File: config.mk
export PLATFORM = ihp-sg13g2
export DESIGN_NAME = mpu6050_burst_sequencer_flat
export DESIGN_NICKNAME = d
export VERILOG_FILES = /design/src/rtl/mpu6050_burst_sequencer_if.sv /design/src/rtl/mpu6050_burst_sequencer.sv /design/src/flat_wrapper.sv
export SDC_FILE = /design/constraint.sdc
export NUM_CORES = 1
export LEC_CHECK = 0
export ABC_CLOCK_PERIOD_IN_PS = 2100
export BUFFER_PORTS_ARGS = -buffer_cell sg13g2_buf_4
export CORE_MARGIN = 20
export CORE_UTILIZATION = 54
export CTS_BUF_LIST = sg13g2_buf_2
export DETAILED_ROUTE_END_ITERATION = 8
export HOLD_SLACK_MARGIN = 0.12
export PLACE_DENSITY = 0.8
export REMOVE_ABC_BUFFERS = 1
export SKIP_CTS_REPAIR_TIMING = 1
export SLEW_MARGIN = 25
export SYNTH_ARGS = -nofsm -noshare
export SYNTH_HDL_FRONTEND = slang
export SYNTH_SLANG_ARGS = --single-unit
File: constraint.sdc
create_clock -name clk -period 2.1 [get_ports clk]
set_input_delay 0.21 -clock clk [delete_from_list [all_inputs] [get_ports clk]]
set_output_delay 0.21 -clock clk [all_outputs]
set_load 0.01 [all_outputs]
File: src/rtl/mpu6050_burst_sequencer_if.sv
// Request/response bundle between the burst sequencer and the I2C master core.
// No latency of its own; it only groups the wires.
// Flow control is by level handshake: start/stop requests are held until the master acknowledges them.
//
// Signals:
//   i2c_start        sequencer -> master  start request (level)
//   i2c_stop         sequencer -> master  stop request (level)
//   i2c_reg_addr     sequencer -> master  register address (master data_in)
//   i2c_rd_data      master -> sequencer  received byte (master data_out)
//   i2c_avail_data   master -> sequencer  byte received (multi-cycle level)
//   i2c_avail_master master -> sequencer  1 = master idle
interface mpu6050_burst_sequencer_if;
    logic       i2c_start;
    logic       i2c_stop;
    logic [7:0] i2c_reg_addr;
    logic [7:0] i2c_rd_data;
    logic       i2c_avail_data;
    logic       i2c_avail_master;

    modport master (
        output i2c_start,
        output i2c_stop,
        output i2c_reg_addr,
        input  i2c_rd_data,
        input  i2c_avail_data,
        input  i2c_avail_master
    );

    modport slave (
        input  i2c_start,
        input  i2c_stop,
        input  i2c_reg_addr,
        output i2c_rd_data,
        output i2c_avail_data,
        output i2c_avail_master
    );
endinterface

File: src/rtl/mpu6050_burst_sequencer.sv
// Periodically reads NUM_BYTES MPU6050 registers (one start/read/stop each) and packs them into 3 signed axis words.
// Latency: sample_valid rises exactly 1 cycle after the final stop handshake of a burst.
// Backpressure: each register waits on master handshakes; a per-register timeout aborts the burst.
//
// Ports:
//   clk, reset (async, active-low)       clock shared with the I2C master
//   enable                               1 = periodic bursts; 0 = finish current burst, then idle
//   i2c (master modport)                 start/stop/reg_addr out, rd_data/avail_data/avail_master in
//   accel_x/y/z                          {byte0,byte1}, {byte2,byte3}, {byte4,byte5}, signed
//   sample_valid                         1-cycle pulse when accel_* update
//   busy                                 1 whenever the sequencer is not idle
//   timeout_err                          sticky until the next completed burst
module mpu6050_burst_sequencer #(
    parameter logic [7:0] BASE_REG       = 8'h3B,
    parameter int         NUM_BYTES      = 6,
    parameter int         PERIOD_CYCLES  = 50000,
    parameter int         TIMEOUT_CYCLES = 20000
) (
    input  logic                      clk,
    input  logic                      reset,
    input  logic                      enable,
    mpu6050_burst_sequencer_if.master i2c,
    output logic signed [15:0]        accel_x,
    output logic signed [15:0]        accel_y,
    output logic signed [15:0]        accel_z,
    output logic                      sample_valid,
    output logic                      busy,
    output logic                      timeout_err
);

    localparam int PW = (PERIOD_CYCLES > 1) ? $clog2(PERIOD_CYCLES) : 1;
    // One extra value of headroom: the counter may step once past the last
    // compare value on the cycle the timeout fires.
    localparam int TW = $clog2(TIMEOUT_CYCLES + 1);
    localparam int IW = (NUM_BYTES > 1) ? $clog2(NUM_BYTES) : 1;

    localparam logic [PW-1:0] PERIOD_LAST  = PW'(PERIOD_CYCLES - 1);
    localparam logic [TW-1:0] TIMEOUT_LAST = TW'(TIMEOUT_CYCLES - 1);
    localparam logic [IW-1:0] IDX_LAST     = IW'(NUM_BYTES - 1);

    typedef enum logic [2:0] {
        IDLE,
        WAIT_RDY,
        ISSUE,
        WAIT_DAT,
        STOP,
        DONE,
        ABORT
    } state_t;

    state_t                        state_q, state_d;
    logic [PW-1:0]                 period_q, period_d;
    logic [TW-1:0]                 to_cnt_q, to_cnt_d;
    logic [IW-1:0]                 idx_q, idx_d;
    logic [7:0]                    addr_q, addr_d;
    logic [NUM_BYTES-1:0][7:0]     shadow_q, shadow_d;
    logic [15:0]                   accel_x_q, accel_x_d;
    logic [15:0]                   accel_y_q, accel_y_d;
    logic [15:0]                   accel_z_q, accel_z_d;
    logic                          sample_valid_q, sample_valid_d;
    logic                          timeout_err_q, timeout_err_d;

    // The master lives on a divided clock: both status levels are registered
    // once, and avail_data is only ever used as a rising-edge event so a
    // byte that stays valid for many cycles is captured exactly once.
    logic                          avail_data_q, avail_data_d;
    logic                          avail_data_prev_q, avail_data_prev_d;
    logic                          avail_master_q, avail_master_d;

    logic                          tick;
    logic                          data_rise;
    logic                          to_active;
    logic                          to_fire;

    always_comb begin
        avail_data_d      = i2c.i2c_avail_data;
        avail_data_prev_d = avail_data_q;
        avail_master_d    = i2c.i2c_avail_master;
    end

    assign data_rise = avail_data_q & ~avail_data_prev_q;

    always_comb begin
        state_d        = state_q;
        period_d       = period_q;
        to_cnt_d       = to_cnt_q;
        idx_d          = idx_q;
        addr_d         = addr_q;
        shadow_d       = shadow_q;
        accel_x_d      = accel_x_q;
        accel_y_d      = accel_y_q;
        accel_z_d      = accel_z_q;
        sample_valid_d = 1'b0;
        timeout_err_d  = timeout_err_q;
        tick           = 1'b0;

        // Free-running period counter; it keeps counting during a burst so
        // the burst-to-burst spacing is fixed. Ticks seen while busy are lost.
        if (enable) begin
            if (period_q == PERIOD_LAST) begin
                period_d = '0;
                tick     = 1'b1;
            end else begin
                period_d = period_q + 1'b1;
            end
        end

        to_active = (state_q == WAIT_RDY) || (state_q == ISSUE) ||
                    (state_q == WAIT_DAT) || (state_q == STOP);
        to_fire   = to_active && (to_cnt_q == TIMEOUT_LAST);
        if (to_active) begin
            to_cnt_d = to_cnt_q + 1'b1;
        end

        case (state_q)
            IDLE: begin
                if (tick) begin
                    idx_d    = '0;
                    addr_d   = BASE_REG;
                    to_cnt_d = '0;
                    state_d  = WAIT_RDY;
                end
            end
            WAIT_RDY: begin
                if (avail_master_q) begin
                    state_d = ISSUE;
                end
            end
            ISSUE: begin
                // Master going busy is the start acknowledge.
                if (!avail_master_q) begin
                    state_d = WAIT_DAT;
                end
            end
            WAIT_DAT: begin
                if (data_rise) begin
                    shadow_d[idx_q] = i2c.i2c_rd_data;
                    state_d         = STOP;
                end
            end
            STOP: begin
                if (avail_master_q) begin
                    if (idx_q == IDX_LAST) begin
                        // Publish all three axes in the same cycle so readers
                        // never see a mix of two bursts.
                        accel_x_d      = {shadow_q[0], shadow_q[1]};
                        accel_y_d      = {shadow_q[2], shadow_q[3]};
                        accel_z_d      = {shadow_q[4], shadow_q[5]};
                        sample_valid_d = 1'b1;
                        timeout_err_d  = 1'b0;
                        state_d        = DONE;
                    end else begin
                        idx_d    = idx_q + 1'b1;
                        addr_d   = BASE_REG + 8'(idx_d);
                        to_cnt_d = '0;
                        state_d  = WAIT_RDY;
                    end
                end
            end
            DONE: begin
                state_d = IDLE;
            end
            ABORT: begin
                // Hold stop until the master is back to idle, then give up
                // on the partial burst.
                if (avail_master_q) begin
                    state_d = IDLE;
                end
            end
            default: begin
                state_d = IDLE;
            end
        endcase

        // Timeout overrides any transition taken this cycle; the partial
        // burst is discarded and the published axes stay as they were.
        if (to_fire) begin
            timeout_err_d  = 1'b1;
            sample_valid_d = 1'b0;
            accel_x_d      = accel_x_q;
            accel_y_d      = accel_y_q;
            accel_z_d      = accel_z_q;
            state_d        = (state_q == STOP) ? IDLE : ABORT;
        end
    end

    always_ff @(posedge clk or negedge reset) begin
        if (!reset) begin
            state_q           <= IDLE;
            period_q          <= '0;
            to_cnt_q          <= '0;
            idx_q             <= '0;
            addr_q            <= '0;
            shadow_q          <= '0;
            accel_x_q         <= '0;
            accel_y_q         <= '0;
            accel_z_q         <= '0;
            sample_valid_q    <= 1'b0;
            timeout_err_q     <= 1'b0;
            avail_data_q      <= 1'b0;
            avail_data_prev_q <= 1'b0;
            avail_master_q    <= 1'b0;
        end else begin
            state_q           <= state_d;
            period_q          <= period_d;
            to_cnt_q          <= to_cnt_d;
            idx_q             <= idx_d;
            addr_q            <= addr_d;
            shadow_q          <= shadow_d;
            accel_x_q         <= accel_x_d;
            accel_y_q         <= accel_y_d;
            accel_z_q         <= accel_z_d;
            sample_valid_q    <= sample_valid_d;
            timeout_err_q     <= timeout_err_d;
            avail_data_q      <= avail_data_d;
            avail_data_prev_q <= avail_data_prev_d;
            avail_master_q    <= avail_master_d;
        end
    end

    // Start and stop decode from mutually exclusive states, so they can
    // never be high together.
    assign i2c.i2c_start    = (state_q == ISSUE);
    assign i2c.i2c_stop     = (state_q == STOP) || (state_q == ABORT);
    assign i2c.i2c_reg_addr = addr_q;

    assign accel_x      = accel_x_q;
    assign accel_y      = accel_y_q;
    assign accel_z      = accel_z_q;
    assign sample_valid = sample_valid_q;
    assign busy         = (state_q != IDLE);
    assign timeout_err  = timeout_err_q;

endmodule

File: src/flat_wrapper.sv
// flat-port wrapper written by rule: the top's interface ports become plain ports
module mpu6050_burst_sequencer_flat 
#(
    parameter logic [7:0] BASE_REG       = 8'h3B,
    parameter int         NUM_BYTES      = 6,
    parameter int         PERIOD_CYCLES  = 50000,
    parameter int         TIMEOUT_CYCLES = 20000
)
  (clk, reset, enable, accel_x, accel_y, accel_z, sample_valid, busy, timeout_err, i2c_i2c_start, i2c_i2c_stop, i2c_i2c_reg_addr, i2c_i2c_rd_data, i2c_i2c_avail_data, i2c_i2c_avail_master);
  mpu6050_burst_sequencer_if i2c_i ();
  input  logic clk;
  input  logic reset;
  input  logic enable;
  output logic signed [15:0] accel_x;
  output logic signed [15:0] accel_y;
  output logic signed [15:0] accel_z;
  output logic sample_valid;
  output logic busy;
  output logic timeout_err;
  output wire logic [$bits(i2c_i.i2c_start)-1:0] i2c_i2c_start;
  output wire logic [$bits(i2c_i.i2c_stop)-1:0] i2c_i2c_stop;
  output wire logic [$bits(i2c_i.i2c_reg_addr)-1:0] i2c_i2c_reg_addr;
  input wire logic [$bits(i2c_i.i2c_rd_data)-1:0] i2c_i2c_rd_data;
  input wire logic [$bits(i2c_i.i2c_avail_data)-1:0] i2c_i2c_avail_data;
  input wire logic [$bits(i2c_i.i2c_avail_master)-1:0] i2c_i2c_avail_master;
  assign i2c_i2c_start = i2c_i.i2c_start;
  assign i2c_i2c_stop = i2c_i.i2c_stop;
  assign i2c_i2c_reg_addr = i2c_i.i2c_reg_addr;
  assign i2c_i.i2c_rd_data = i2c_i2c_rd_data;
  assign i2c_i.i2c_avail_data = i2c_i2c_avail_data;
  assign i2c_i.i2c_avail_master = i2c_i2c_avail_master;
  mpu6050_burst_sequencer #(.BASE_REG(BASE_REG), .NUM_BYTES(NUM_BYTES), .PERIOD_CYCLES(PERIOD_CYCLES), .TIMEOUT_CYCLES(TIMEOUT_CYCLES)) u_core (.clk(clk), .reset(reset), .enable(enable), .i2c(i2c_i), .accel_x(accel_x), .accel_y(accel_y), .accel_z(accel_z), .sample_valid(sample_valid), .busy(busy), .timeout_err(timeout_err));
endmodule
---- After elaboration in Yosys (flattened, before gate mapping) ----
Cells that the tools add are included.
word-level totals
  output and inout bits ................... 61
  bits in registers ....................... 146
  input bits .............................. 13
  word-level logic and storage cells ...... 99
cells by class
  equality and inequality tests ........... 17
  order comparisons ....................... 2
  add/subtract/negate cells ............... 4
  mux-type cells .......................... 37
  reduce and logical (&&, ||, !) cells .... 17
  bitwise gates (word level) .............. 3
operator list
  cell                     count
  $mux W15                 4
  $bwmux W48               1
  $mux W3                  12
  $mux W8                  4
  $pmux W15 S2             1
  $demux W8 S3             1
  $pmux W3 S6              1
  $add A16 B1 Y16 const B  1
  $eq A16 B16 Y1 const B   1
  $mux W16                 1
  $pmux W8 S2              1
  $add A15 B1 Y15 const B  1
  $eq A15 B15 Y1 const B   1
  $ne A3 B1 Y1 const B     5
  $mux W1                  10
  $eq A3 B3 Y1 const B     3
  $reduce_and A4 Y1        2
  $reduce_bool A2 Y1       4
  $add A6 B3 Y7 const A    1
  $eq A3 B2 Y1 const B     2
  $pmux W3 S2              1
  $reduce_and A6 Y1        1
  $logic_or A1 B1 Y1       4
  $lt A3 B4 Y1 const B     1
  13 further kinds         16

---- Logic depth before layout (Yosys ltp) ----
Gate-level depths: netlist of the first run.
  depth in word-level cells ............... 8
  gate-level depth with buffers ........... 12
  depth with buffers taken out ............ 5

---- Least setup slack after synthesis of the first run ----
Ideal clock, no wire load.
  path kind ............................... register to register
  from .................................... register u_core.state_q[0]
  to ...................................... register u_core.accel_z_q[10] (netlist: u_core.accel_z[10])
  cell stages (with the launch flop) ...... 13
  setup slack ............................. 0.661 ns
  required time ........................... 1.978 ns
  setup time .............................. 0.122 ns
  arrival time ............................ 1.318 ns
  period minus slack after synthesis ...... 1.439 ns
  path buffers ............................ 7
  path through ............................ dfrbpq_1 buf_16 or3_2 buf_4 and4_1 buf_8 nand4_1 buf_4 nand2b_2 buf_8 buf_16 buf_16 mux2_1
on the way
  cells in the longest elaborated chain, start to end .. 7
  elaborated cells on any way between the ends .. 10
  those cells by class .................... 4 x eq/ne; 1 x bitwise; 5 x reduce/logical
RTL lines
  what                                                 RTL line                        source
  from (decl)                                          mpu6050_burst_sequencer.sv:51   state_t state_q, state_d;
  from (signal assigned)                               mpu6050_burst_sequencer.sv:204  state_q <= state_d;
  $eq A3 B1 Y1 / $eq A3 B2 Y1 (equally long branches)  mpu6050_burst_sequencer.sv:108  to_active = (state_q == WAIT_RDY) || (state_q == ISSUE) ||
  $logic_or A1 B1 Y1 (2 in series)                     mpu6050_burst_sequencer.sv:108
  $logic_or A1 B1 Y1                                   mpu6050_burst_sequencer.sv:109  (state_q == WAIT_DAT) || (state_q == STOP);
  $logic_and A1 B1 Y1                                  mpu6050_burst_sequencer.sv:110  to_fire = to_active && (to_cnt_q == TIMEOUT_LAST);
  $not A1 Y1 (no line)                                 n/a
  $reduce_and A4 Y1 (no line) (*)                      n/a
  to (signal assigned)                                 mpu6050_burst_sequencer.sv:212  accel_z_q <= accel_z_d;
  to (decl)                                            mpu6050_burst_sequencer.sv:59   logic [15:0] accel_z_q, accel_z_d;
Mark *: on every way between the ends. The rest lies on a longest branch, timed or not.
A chain may end at the register's enable or synchronous reset.

---- Worst setup path in the final report of the first run ----
  from .................................... register u_core.state_q[1]
  to ...................................... register u_core.accel_z_q[5] (netlist: u_core.accel_z[5])
Same word-level chain as after synthesis.

==> results.md, run 1 <==
* Type of destination of the critical path: flop
* Detailed-route wire length per cell at 28.3 um
* Fraction of the yosys area taken by sequential cells at 63.4%
* Via/cell ratio at 6.11
* Number of pins exceeding their max-slew limit in the final report at 0
* Area of the placeable core at 19900 um2
* Violated checks: max-fanout violations
* Vertical die dimension at around 180 um
* Hold Slack at about 0.20 ns
* Period utilization at 85.7%
* Setup-violating endpoint count in the final report at 0
* Highest Clock Rate at 556 MHz
* Net Sw Power at 1.19 mW
* Cell type contributing the most total cell area after synthesis: sg13g2_dfrbpq_1
* Starting utilization of the core area at between 50% and 60%
* Critical Path RT at about 2.4 ns
* Die footprint at 33500 um2
* # port buffers at 72
* Leakage power summed over all cells at 544 nW
* Number of CTS-inserted buffers at 49
* List of cells traversed by the critical path: buf_1 -> o21ai_1 -> and4_1 -> nand4_1 -> nand2b_2 -> buf_1 -> buf_1 -> mux2_1
* Via count at between 3k and 4k
* Arrival time at the worst endpoint at 2.11 ns
* Worst-skew pair later-pin latency at 0.45 ns
* TritonCTS Sinks at 143
* Post-route setup TNS at 0 ns
* Path type of the worst min-delay path: reg2reg
* Startpoint class of the critical path: flop
* Post-route insts no fill at 610
* Number of iterations in the first detailed-routing pass at 4
* CTS tree: built
* Share of Yosys cell area claimed by the top area cell type at about 63%
* Number of global-route vias before repair at 4053
* Placed cell count at 534
* Horizontal die dimension at approximately 180 um
* Seq cells post-synth at 143
* Actual slew at the worst max-slew pin at 0.467 ns
* Overflow after GRT at 0
* Count of antenna diodes in the layout at 0
* Boundary Pins at 74
* Layout-stage area growth over the synthesis result at 14.5%
* Wire length of the first global-routing pass at between 20 and 30 mm
* Sequential group share of total power at 70.3%
* Ratio of cells with drive above 1 in the final layout at 22.8%
* Total power per unit cell area at 491 nW/um2
* Combinational cell fraction of total power at 11.1%
* Post-synthesis cell area at 11000 um2
* Final net count at 610
* Antenna violations before repair at 0
* Max capacitance violation total at 0
* Worst-case vdd ir drop at 4.12 mV
* Longest individual stage delay on the worst path at 0.26 ns
* GRT Util Overall at 7.07%
* Yosys warning count at 1
* # Taps at 0
* Final ANT Viol Nets at 0
* Clk_skew at 0.0266 ns
* Setup repair after global routing missed its margin: no
* Switching part of the total at about a fifth
* Initial detailed-routing violation count at 149
* Detailed-route wire length at ~17 mm
* Synthesized netlist cell count at approximately 450
* Post-detail-place hpwl at 12.9 mm
* FP Rows at 37
* Int Power at 5.02 mW
* Clock network fraction of design power at 18.6%
* Worst slew margin relative to its limit at 81.4%
* Total count of hold-check failures in the final report at 0
* Type of the worst setup path: reg2reg
* CTS max path bufs at 3
* CTS root buffer: sg13g2_buf_2
* Min cycle time layout at approximately 1.8 ns
* Distinct cell type count of the synthesized netlist at 35
* Max-fanout violation count at 1
* Mean post-synth cell area at between 20 and 25 um2
* Top area cells in the synthesized netlist: sg13g2_dfrbpq_1 (63%), sg13g2_mux2_1 (14%), sg13g2_xor2_1 (2.1%), sg13g2_nor2_1 (1.8%), sg13g2_mux2_2 (1.8%)
* Run status: finished, violations left
* Cell with the largest stage delay on the worst path: sg13g2_and4_1
* DR DRC count at 0
* Routability cong. at 0.513
* Number of levels the H-tree was split into at 5
* Most common cell on crit path: sg13g2_buf_1
* Maximum number of pins on one net before global-route repair at 17
* Clock transition at the register clock pins on the worst setup and hold paths after CTS at 0.06 ns
* Largest fanout on the critical path at 7
[area by class of cell]
cell class | instances | area, um2
repair buffers | 129 | 1580
multi-input cells | 261 | 3470
flip-flops and latches | 143 | 7010
clock buffers | 49 | 445
clock inverters | 15 | 81.6
inverters | 12 | 65.3
fillers | 904 | 7290
tie cells | 1 | 7.26
[final timing paths]
path / start / end / slack [ns] / cells past startpoint
max: u_core.state_q[1] / u_core.accel_z[5] / 0.30 / 8
min: u_core.avail_data_prev_d / u_core.avail_data_prev_q / 0.20 / 0
max reg2reg: u_core.state_q[1] / u_core.accel_z[5] / 0.30 / 8
min reg2reg: u_core.avail_data_prev_d / u_core.avail_data_prev_q / 0.20 / 0
max in group asynchronous: reset / u_core.shadow_q[20] / 1.05 / 5
min in group asynchronous: reset / u_core.i2c.i2c_reg_addr[6] / 0.38 / 2
[critical path: cells and delay by family (launching register included)]
family,cells,cell delay [ns]
buffers and inverters,3,0.47
multiplexers,1,0.20
flip-flops,1,0.23
AO/OA/AOI/OAI,1,0.16
AND/OR/NAND/NOR,3,0.61
[through the flow]
step / worst slack [ns] / power (mW) / utilization (%) / area [um2]
global placement: 0.460 / 5.07 / 59.8 / 11900
detailed placement: 0.352 / 5.11 / 59.8 / 11900
global route: 0.176 / 6.45 / 63.4 / 12700
floorplan: 0.322 / 4.78 / - / 10500
finish: 0.300 / 6.22 / 63.4 / 12700
CTS: 0.320 / 6.22 / 62.5 / 12500
[layout by cell type (no fill, tap or decap)]
| master | count |
|---|---|
| sg13g2_nand4_1 | 11 |
| sg13g2_or2_2 | 1 |
| sg13g2_nor4_1 | 4 |
| sg13g2_or4_1 | 1 |
| sg13g2_nand3b_1 | 2 |
| sg13g2_mux2_2 | 10 |
| sg13g2_a21oi_1 | 7 |
| sg13g2_buf_4 | 73 |
| sg13g2_and4_1 | 4 |
| sg13g2_or3_1 | 1 |
| sg13g2_nand2b_1 | 3 |
| sg13g2_a22oi_1 | 1 |
| sg13g2_mux2_1 | 88 |
| sg13g2_and3_1 | 3 |
| sg13g2_and2_1 | 5 |
| sg13g2_nand2_1 | 20 |
| sg13g2_nand3_1 | 12 |
| sg13g2_a21o_1 | 6 |
| sg13g2_inv_1 | 27 |
| sg13g2_dfrbpq_1 | 143 |
| sg13g2_or3_2 | 1 |
| sg13g2_buf_2 | 52 |
| sg13g2_o21ai_1 | 10 |
| sg13g2_nor2_1 | 28 |
| sg13g2_xnor2_1 | 12 |
| sg13g2_dlygate4sd3_1 | 12 |
| sg13g2_or2_1 | 1 |
| sg13g2_buf_1 | 41 |
| sg13g2_nor4_2 | 1 |
| sg13g2_xor2_1 | 16 |
| sg13g2_nor3_1 | 7 |
| sg13g2_nand2b_2 | 1 |
| sg13g2_tielo | 1 |
| sg13g2_nor2b_1 | 5 |
[power by group through the flow]
| stage | Combinational, mW | Clock [mW] | Sequential (mW) |
|---|---|---|---|
| 2_1_floorplan | 0.377 | 0 | 4.40 |
| 3_3_place_gp | 0.650 | 0 | 4.42 |
| 3_5_place_dp | 0.676 | 0 | 4.44 |
| 4_1_cts | 0.681 | 1.16 | 4.38 |
| 5_1_grt | 0.757 | 1.28 | 4.40 |
| 6_report | 0.687 | 1.16 | 4.37 |
[routing by layer]
layer	part of all wire [%]	wire, um	up-vias	track usage, %
Metal1	-	-	1960	-
Metal3	45	7690	45	11.1
Metal4	0.67	115	2	0
Metal5	0.017	3	-	0
Metal2	55	9470	1723	17.9
[kinds of logic after synthesis]
family | synth area share, %
other | 0.0657
AOI/OAI and AO/OA | 2.18
buffers and inverters | 5.17
xor gates and xnor gates | 3.68
and+or+nand+nor | 9.24
muxes | 16.3
DFF | 63.4
[sequential cells by signal (all words and copies together), names as in the netlist, 3 cells and up]
register                 count
u_core.accel_x              16
u_core.accel_y              16
u_core.accel_z              16
u_core.i2c.i2c_reg_addr      5
u_core.idx_q                 3
u_core.period_q             16
u_core.shadow_q             48
u_core.state_q               3
u_core.to_cnt_q             15
[synth_stat cells]
| master | count |
|---|---|
| sg13g2_or3_1 | 1 |
| sg13g2_nand4_1 | 11 |
| sg13g2_a22oi_1 | 1 |
| sg13g2_xor2_1 | 16 |
| sg13g2_buf_4 | 2 |
| sg13g2_nor2_1 | 28 |
| sg13g2_tielo | 1 |
| sg13g2_mux2_1 | 88 |
| sg13g2_buf_8 | 5 |
| sg13g2_or4_1 | 1 |
| sg13g2_inv_1 | 12 |
| sg13g2_buf_1 | 17 |
| sg13g2_and2_1 | 5 |
| sg13g2_o21ai_1 | 10 |
| sg13g2_xnor2_1 | 12 |
| sg13g2_or2_1 | 1 |
| sg13g2_nand3b_1 | 2 |
| sg13g2_and4_1 | 4 |
| sg13g2_nand2b_1 | 3 |
| sg13g2_nor2b_1 | 5 |
| sg13g2_nand2b_2 | 1 |
| sg13g2_nand3_1 | 12 |
| sg13g2_dfrbpq_1 | 143 |
| sg13g2_nor4_2 | 1 |
| sg13g2_nor3_1 | 7 |
| sg13g2_nor4_1 | 4 |
| sg13g2_mux2_2 | 10 |
| sg13g2_and3_1 | 3 |
| sg13g2_or2_2 | 1 |
| sg13g2_a21oi_1 | 7 |
| sg13g2_or3_2 | 1 |
| sg13g2_a21o_1 | 6 |
| sg13g2_buf_16 | 4 |
| sg13g2_nand2_1 | 20 |
| sg13g2_buf_2 | 6 |
Power figures use the tool's default switching activity.
==> run 2: changes to the inputs <==
ABC_AREA = 1   (was not set)
ABC_CLOCK_PERIOD_IN_PS = not set   (was 2100)
BUFFER_PORTS_ARGS = -buffer_cell sg13g2_buf_2   (was -buffer_cell sg13g2_buf_4)
PLACE_DENSITY = 0.81   (was 0.8)
==> run 2 against run 1 <==
Compared with the run above: flip-flop and latch count unchanged; highest routed layer is now Metal4; core utilization increased by 0.92 points; critical path depth increased by 4; first-iteration DRC count increased by 34%; the run still ends with max-fanout violations unresolved; cell count increased by 14%; critical endpoint is now u_core.accel_z[3]; largest cell class unchanged.
==> results.md, run 2 <==
* Via/cell ratio at 5.97
* Mean post-synth cell area at 20.6 um2
* Share of Yosys cell area claimed by the top area cell type at approximately two thirds
* Longest individual stage delay on the worst path at 0.25 ns
* Min cycle time layout at approximately 2.0 ns
* # port buffers at 72
* GRT Util Overall at 7.54%
* Max capacitance violation total at 0
* Cell type contributing the most total cell area after synthesis: sg13g2_dfrbpq_1
* Ratio of cells with drive above 1 in the final layout at 20.0%
* Post-route setup TNS at 0 ns
* Highest Clock Rate at 500 MHz
* Period utilization at between 90% and 100%
* Fraction of the yosys area taken by sequential cells at between 60% and 70%
* Post-synthesis cell area at 10500 um2
* Via count at 4158
* Clk_skew at 0.0217 ns
* Initial detailed-routing violation count at 199
* Summed area of non-filler cells in the final layout at about 12000 um2
* Number of iterations in the first detailed-routing pass at 4
* Boundary Pins at 74
* Vertical die dimension at around 180 um
* Total power per unit cell area at ~400 nW/um2
* Layout-stage area growth over the synthesis result at 15.8%
* Die footprint at 32300 um2
* Startpoint class of the critical path: flop
* Most used flip-flop cell after synthesis: sg13g2_dfrbpq_1
* Starting utilization of the core area at 55.6%
* Overflow after GRT at 0
* WHS Path Cells at 0
* Actual slew at the worst max-slew pin at 0.269 ns
* Max-fanout violation count at 1
* Number of CTS-inserted buffers at about 50
* Critical Path RT at 2.39 ns
* Maximum number of pins on one net before global-route repair at 17
* Crit. path cell count at 12
* Type of the worst setup path: reg2reg
* FP Rows at 36
* Post-route insts no fill at 696
* Number of pins exceeding their max-slew limit in the final report at 0
* Final ANT Viol Nets at 0
* Area of the placeable core at 18900 um2
* Placed cell count at 611
* Distinct cell type count of the synthesized netlist at 29
* Commonest non-fill, non-tap cell in the layout: sg13g2_dfrbpq_1
* Placed Instance Area at 11400 um2
* Yosys warning count at 1
* CTS max path bufs at 3
* Worst-skew pair later-pin latency at about 0.42 ns
* Final net count at 696
* Count of antenna diodes in the layout at 0
* Cell with the largest stage delay on the worst path: sg13g2_dfrbpq_1
* # Taps at 0
* Total power after layout at 4.92 mW
* Hold Slack at roughly 0.20 ns
* Routability cong. at between 0.5 and 0.6
* Total count of hold-check failures in the final report at 0
* Detailed-route wire length per cell at 26.3 um
* Largest Register: u_core.shadow_q
* DR DRC count at 0
* Violated checks: max-fanout violations
* Worst slew margin relative to its limit at 89.3%
* Worst-case vdd ir drop at 4.93 mV
* Top area cells in the synthesized netlist: sg13g2_dfrbpq_1 (67%), sg13g2_mux2_1 (8.3%), sg13g2_nand2_1 (5.7%), sg13g2_o21ai_1 (4.9%), sg13g2_inv_1 (2.2%)
* Setup-violating endpoint count in the final report at 0
* Detailed-route wire length at 18.3 mm
* TritonCTS Sinks at 143
* Post-detail-place hpwl at 13.4 mm
* Seq cells post-synth at 143
* Combined buffer and inverter count along the critical path at 3
* Leakage power summed over all cells at 495 nW
* Largest fanout on the critical path at 8
* Most frequent cells after synthesis: sg13g2_dfrbpq_1 (143), sg13g2_nand2_1 (82), sg13g2_o21ai_1 (57)
* Arrival time at the worst endpoint at ~2.3 ns
* Synthesized netlist cell count at 511
* Run status: finished, violations left
* Wire length of the first global-routing pass at roughly 28 mm
* Number of global-route vias before repair at 4301
* Antenna violations before repair at 0
* Type of destination of the critical path: flop
* Max reg flops at 48
* Path type of the worst min-delay path: reg2reg
* Leading cell type by number of instances after synthesis: sg13g2_dfrbpq_1
* Horizontal die dimension at 180 um
* Cell depth of the worst flop-to-flop path at 12
* Clock transition at the register clock pins on the worst setup and hold paths after CTS at 0.06 ns
* Highest-count cells in the layout ignoring fill and taps: sg13g2_dfrbpq_1 (143), sg13g2_buf_2 (124), sg13g2_nand2_1 (81), sg13g2_inv_1 (57), sg13g2_o21ai_1 (57)
* Reg2Reg Setup Slack at roughly 0.1 ns
* Number of levels the H-tree was split into at 5
* Largest delay contributor family on the critical path: simple AND/OR/NAND/NOR gates
* Most common cell on crit path: sg13g2_nand3_1
* CTS tree: built
* List of cells traversed by the critical path: nor2_2 -> nand2_2 -> nand3_1 -> nand3_1 -> nor3_2 -> buf_1 -> nand2_1 -> nand3_1 -> nor2_2 -> buf_4 -> buf_2 -> mux2_1
* CTS root buffer: sg13g2_buf_2
-- run 2: stage by stage --
stage	utilization [%]	worst slack (ns)
after global routing	64.4	-0.0231
after global placement	60.2	0.255
after CTS	62.9	0.0710
after detailed placement	60.2	0.0699
final	64.4	0.101
after floorplan	-	-0.657
-- run 2: layer usage --
layer   vias up  GRT usage, %  routed length, um
Metal3       68          11.6               7640
Metal1     2163             -                  -
Metal2     1927          19.4              10300
Metal5        -             0                  0
Metal4        0        0.0708                386
-- run 2: logic make-up (layout without fill, tap and decap cells) --
kind of cell              Yosys count  count (layout)  share of synthesized area (%)
muxes                              48              48                           8.27
DFF                               143             143                           66.5
xor gates and xnor gates           10              10                           1.38
AOI/OAI and AO/OA                  74              74                           6.53
buffers and inverters              62             247                           3.58
and+or+nand+nor                   173             173                           13.6
other                               1               1                         0.0689
-- run 2: power by group --
group	switching, mW	total, mW	internal [mW]
clock network	0.676	1.16	0.480
logic	0.0884	0.160	0.0714
registers	0.0351	3.60	3.57
total	0.799	4.92	4.12
-- run 2: layout make-up --
class	instances	area, um2
fill	919	6750
multi-input combinational	305	3150
clock inverter	15	81.6
clock buffer	49	445
sequential	143	7010
timing repair buffer	140	1270
tie	1	7.26
inverter	43	236
-- run 2: worst paths after layout --
| path | end | startpoint |
|---|---|---|
| max | u_core.accel_z[3] | u_core.state_q[0] |
| max in group asynchronous | u_core.shadow_q[39] | reset |
| min reg2reg | u_core.avail_data_prev_q | u_core.avail_data_prev_d |
| min | u_core.avail_data_prev_q | u_core.avail_data_prev_d |
| min in group asynchronous | u_core.shadow_q[30] | reset |
| max reg2reg | u_core.accel_z[3] | u_core.state_q[0] |
==> run 3: changes to the inputs <==
ABC_AREA = not set   (was 1)
PLACE_DENSITY = 0.8   (was 0.81)
RECOVER_POWER = 100   (was not set)
==> run 3 against run 2 <==
Compared with the run above: the flow still finishes with violations (max-fanout violations); clock power barely moved; non-clock buffer count fell by 14; maximum frequency rose by 15%; global-route usage fell by 0.51 points; power rose by 25%; via count fell by 9.7%; count of clock-buffer cells in the layout did not move; register-to-register slack improved by 0.26 ns; wire length fell by 5.2%.
==> results.md, run 3 (synthesized netlist as in run 1, its figures left out) <==
* Total count of hold-check failures in the final report at 0
* Layout-stage area growth over the synthesis result at 10.1%
* Clk_skew at 0.0215 ns
* Via count at between 3k and 4k
* Via/cell ratio at 6.19
* Final ANT Viol Nets at 0
* WHS Path Cells at 0
* Boundary Pins at 74
* Overflow after GRT at 0
* Placed cell count at 531
* Worst-case vdd ir drop at 5.62 mV
* Type of the worst setup path: reg2reg
* Worst-skew pair later-pin latency at 0.43 ns
* Post-route setup TNS at 0 ns
* Min cycle time layout at 1.74 ns
* Max capacitance violation total at 0
* Setup-violating endpoint count in the final report at 0
* Die footprint at ~34000 um2
* Summed area of non-filler cells in the final layout at 12200 um2
* Highest-count cells in the layout ignoring fill and taps: sg13g2_dfrbpq_1 (143), sg13g2_buf_1 (98), sg13g2_mux2_1 (88), sg13g2_buf_2 (61), sg13g2_nor2_1 (28)
* CTS tree: built
* Number of global-route vias before repair at roughly 4.0k
* Maximum number of pins on one net before global-route repair at 17
* DR DRC count at 0
* Total power after layout at 6.16 mW
* Largest fanout on the critical path at 8
* Starting utilization of the core area at 55.4%
* Cell depth of the worst flop-to-flop path at 8
* Detailed-route wire length per cell at 28.6 um
* Worst setup slack before clock tree synthesis at about 0.45 ns
* Worst slew margin relative to its limit at between 80% and 90%
* Longest individual stage delay on the worst path at 0.22 ns
* Post-detail-place hpwl at 12.6 mm
* Ratio of cells with drive above 1 in the final layout at between 10% and 20%
* Max-fanout violation count at 1
* Core Util, Final at 61.0%
* Startpoint class of the critical path: flop
* # port buffers at around 70
* Vertical die dimension at 183 um
* Largest delay contributor family on the critical path: simple AND/OR/NAND/NOR gates
* Final net count at around 600
* Number of levels the H-tree was split into at 5
* Actual slew at the worst max-slew pin at 0.386 ns
* Combined buffer and inverter count along the critical path at 3
* Max reg flops at 48
* Number of CTS-inserted buffers at 49
* Number of pins exceeding their max-slew limit in the final report at 0
* Antenna violations before repair at 0
* Post-route insts no fill at 607
* Arrival time at the worst endpoint at 2.04 ns
* CTS root buffer: sg13g2_buf_2
* Reg2Reg Setup Slack at 0.36 ns
* Hold Slack at 0.200 ns
* List of cells traversed by the critical path: buf_1 -> or3_2 -> and4_1 -> nand4_1 -> nand2b_1 -> buf_2 -> buf_8 -> mux2_2
* Run status: finished, violations left
* FP Rows at 37
* Leakage power summed over all cells at 555 nW
* Number of iterations in the first detailed-routing pass at 4
* Worst path setup slack after routing at 0.365 ns
* CTS max path bufs at 3
* Count of antenna diodes in the layout at 0
* Critical Path RT at 2.41 ns
* Cell with the largest stage delay on the worst path: sg13g2_and4_1
* Detailed-route wire length at around 17 mm
* Highest Clock Rate at 576 MHz
* Largest Register: u_core.shadow_q
* Crit. path cell count at 8
* Routability cong. at 0.515
* Area of the placeable core at 19900 um2
* Total power per unit cell area at between 500 and 600 nW/um2
* Wire length of the first global-routing pass at 27.2 mm
* Clock transition at the register clock pins on the worst setup and hold paths after CTS at 0.07 ns
* # Taps at 0
* Path type of the worst min-delay path: reg2reg
* Initial detailed-routing violation count at 136
* Type of destination of the critical path: flop
* Setup repair after global routing missed its margin: no
* Placed Instance Area at roughly 12000 um2
* GRT Util Overall at 7.03%
* Period utilization at 82.6%
* Violated checks: max-fanout violations
* Commonest non-fill, non-tap cell in the layout: sg13g2_dfrbpq_1
* TritonCTS Sinks at around 140
* Horizontal die dimension at 183 um
==> run 3: worst paths after layout <==
path                                               start                        to
min in group asynchronous                          reset        u_core.to_cnt_q[5]
worst max-delay path                   u_core.state_q[0]         u_core.accel_x[5]
worst max register to register         u_core.state_q[0]         u_core.accel_x[5]
worst min-delay path            u_core.avail_data_prev_d  u_core.avail_data_prev_q
worst min register to register  u_core.avail_data_prev_d  u_core.avail_data_prev_q
max in group asynchronous                          reset        u_core.accel_y[13]
==> run 3: area by class of cell <==
type,count,area [um2]
fill,970,7770
sequential,143,7010
multi-input combinational,261,3450
timing repair buffer,126,1110
clock buffer,49,445
clock inverter,15,81.6
inverter,12,65.3
tie,1,7.26
==> run 3: report_power, final <==
| part | switching [mW] | internal (mW) |
|---|---|---|
| clock network | 0.677 | 0.480 |
| registers | 0.184 | 4.17 |
| logic | 0.334 | 0.309 |
| total | 1.19 | 4.96 |
==> run 3: per-layer routing <==
metal / wire length [um] / track usage [%]
Metal2: 9320 / 17.5
Metal3: 7770 / 11.2
Metal4: 253 / 0.108
Metal5: 0 / 0
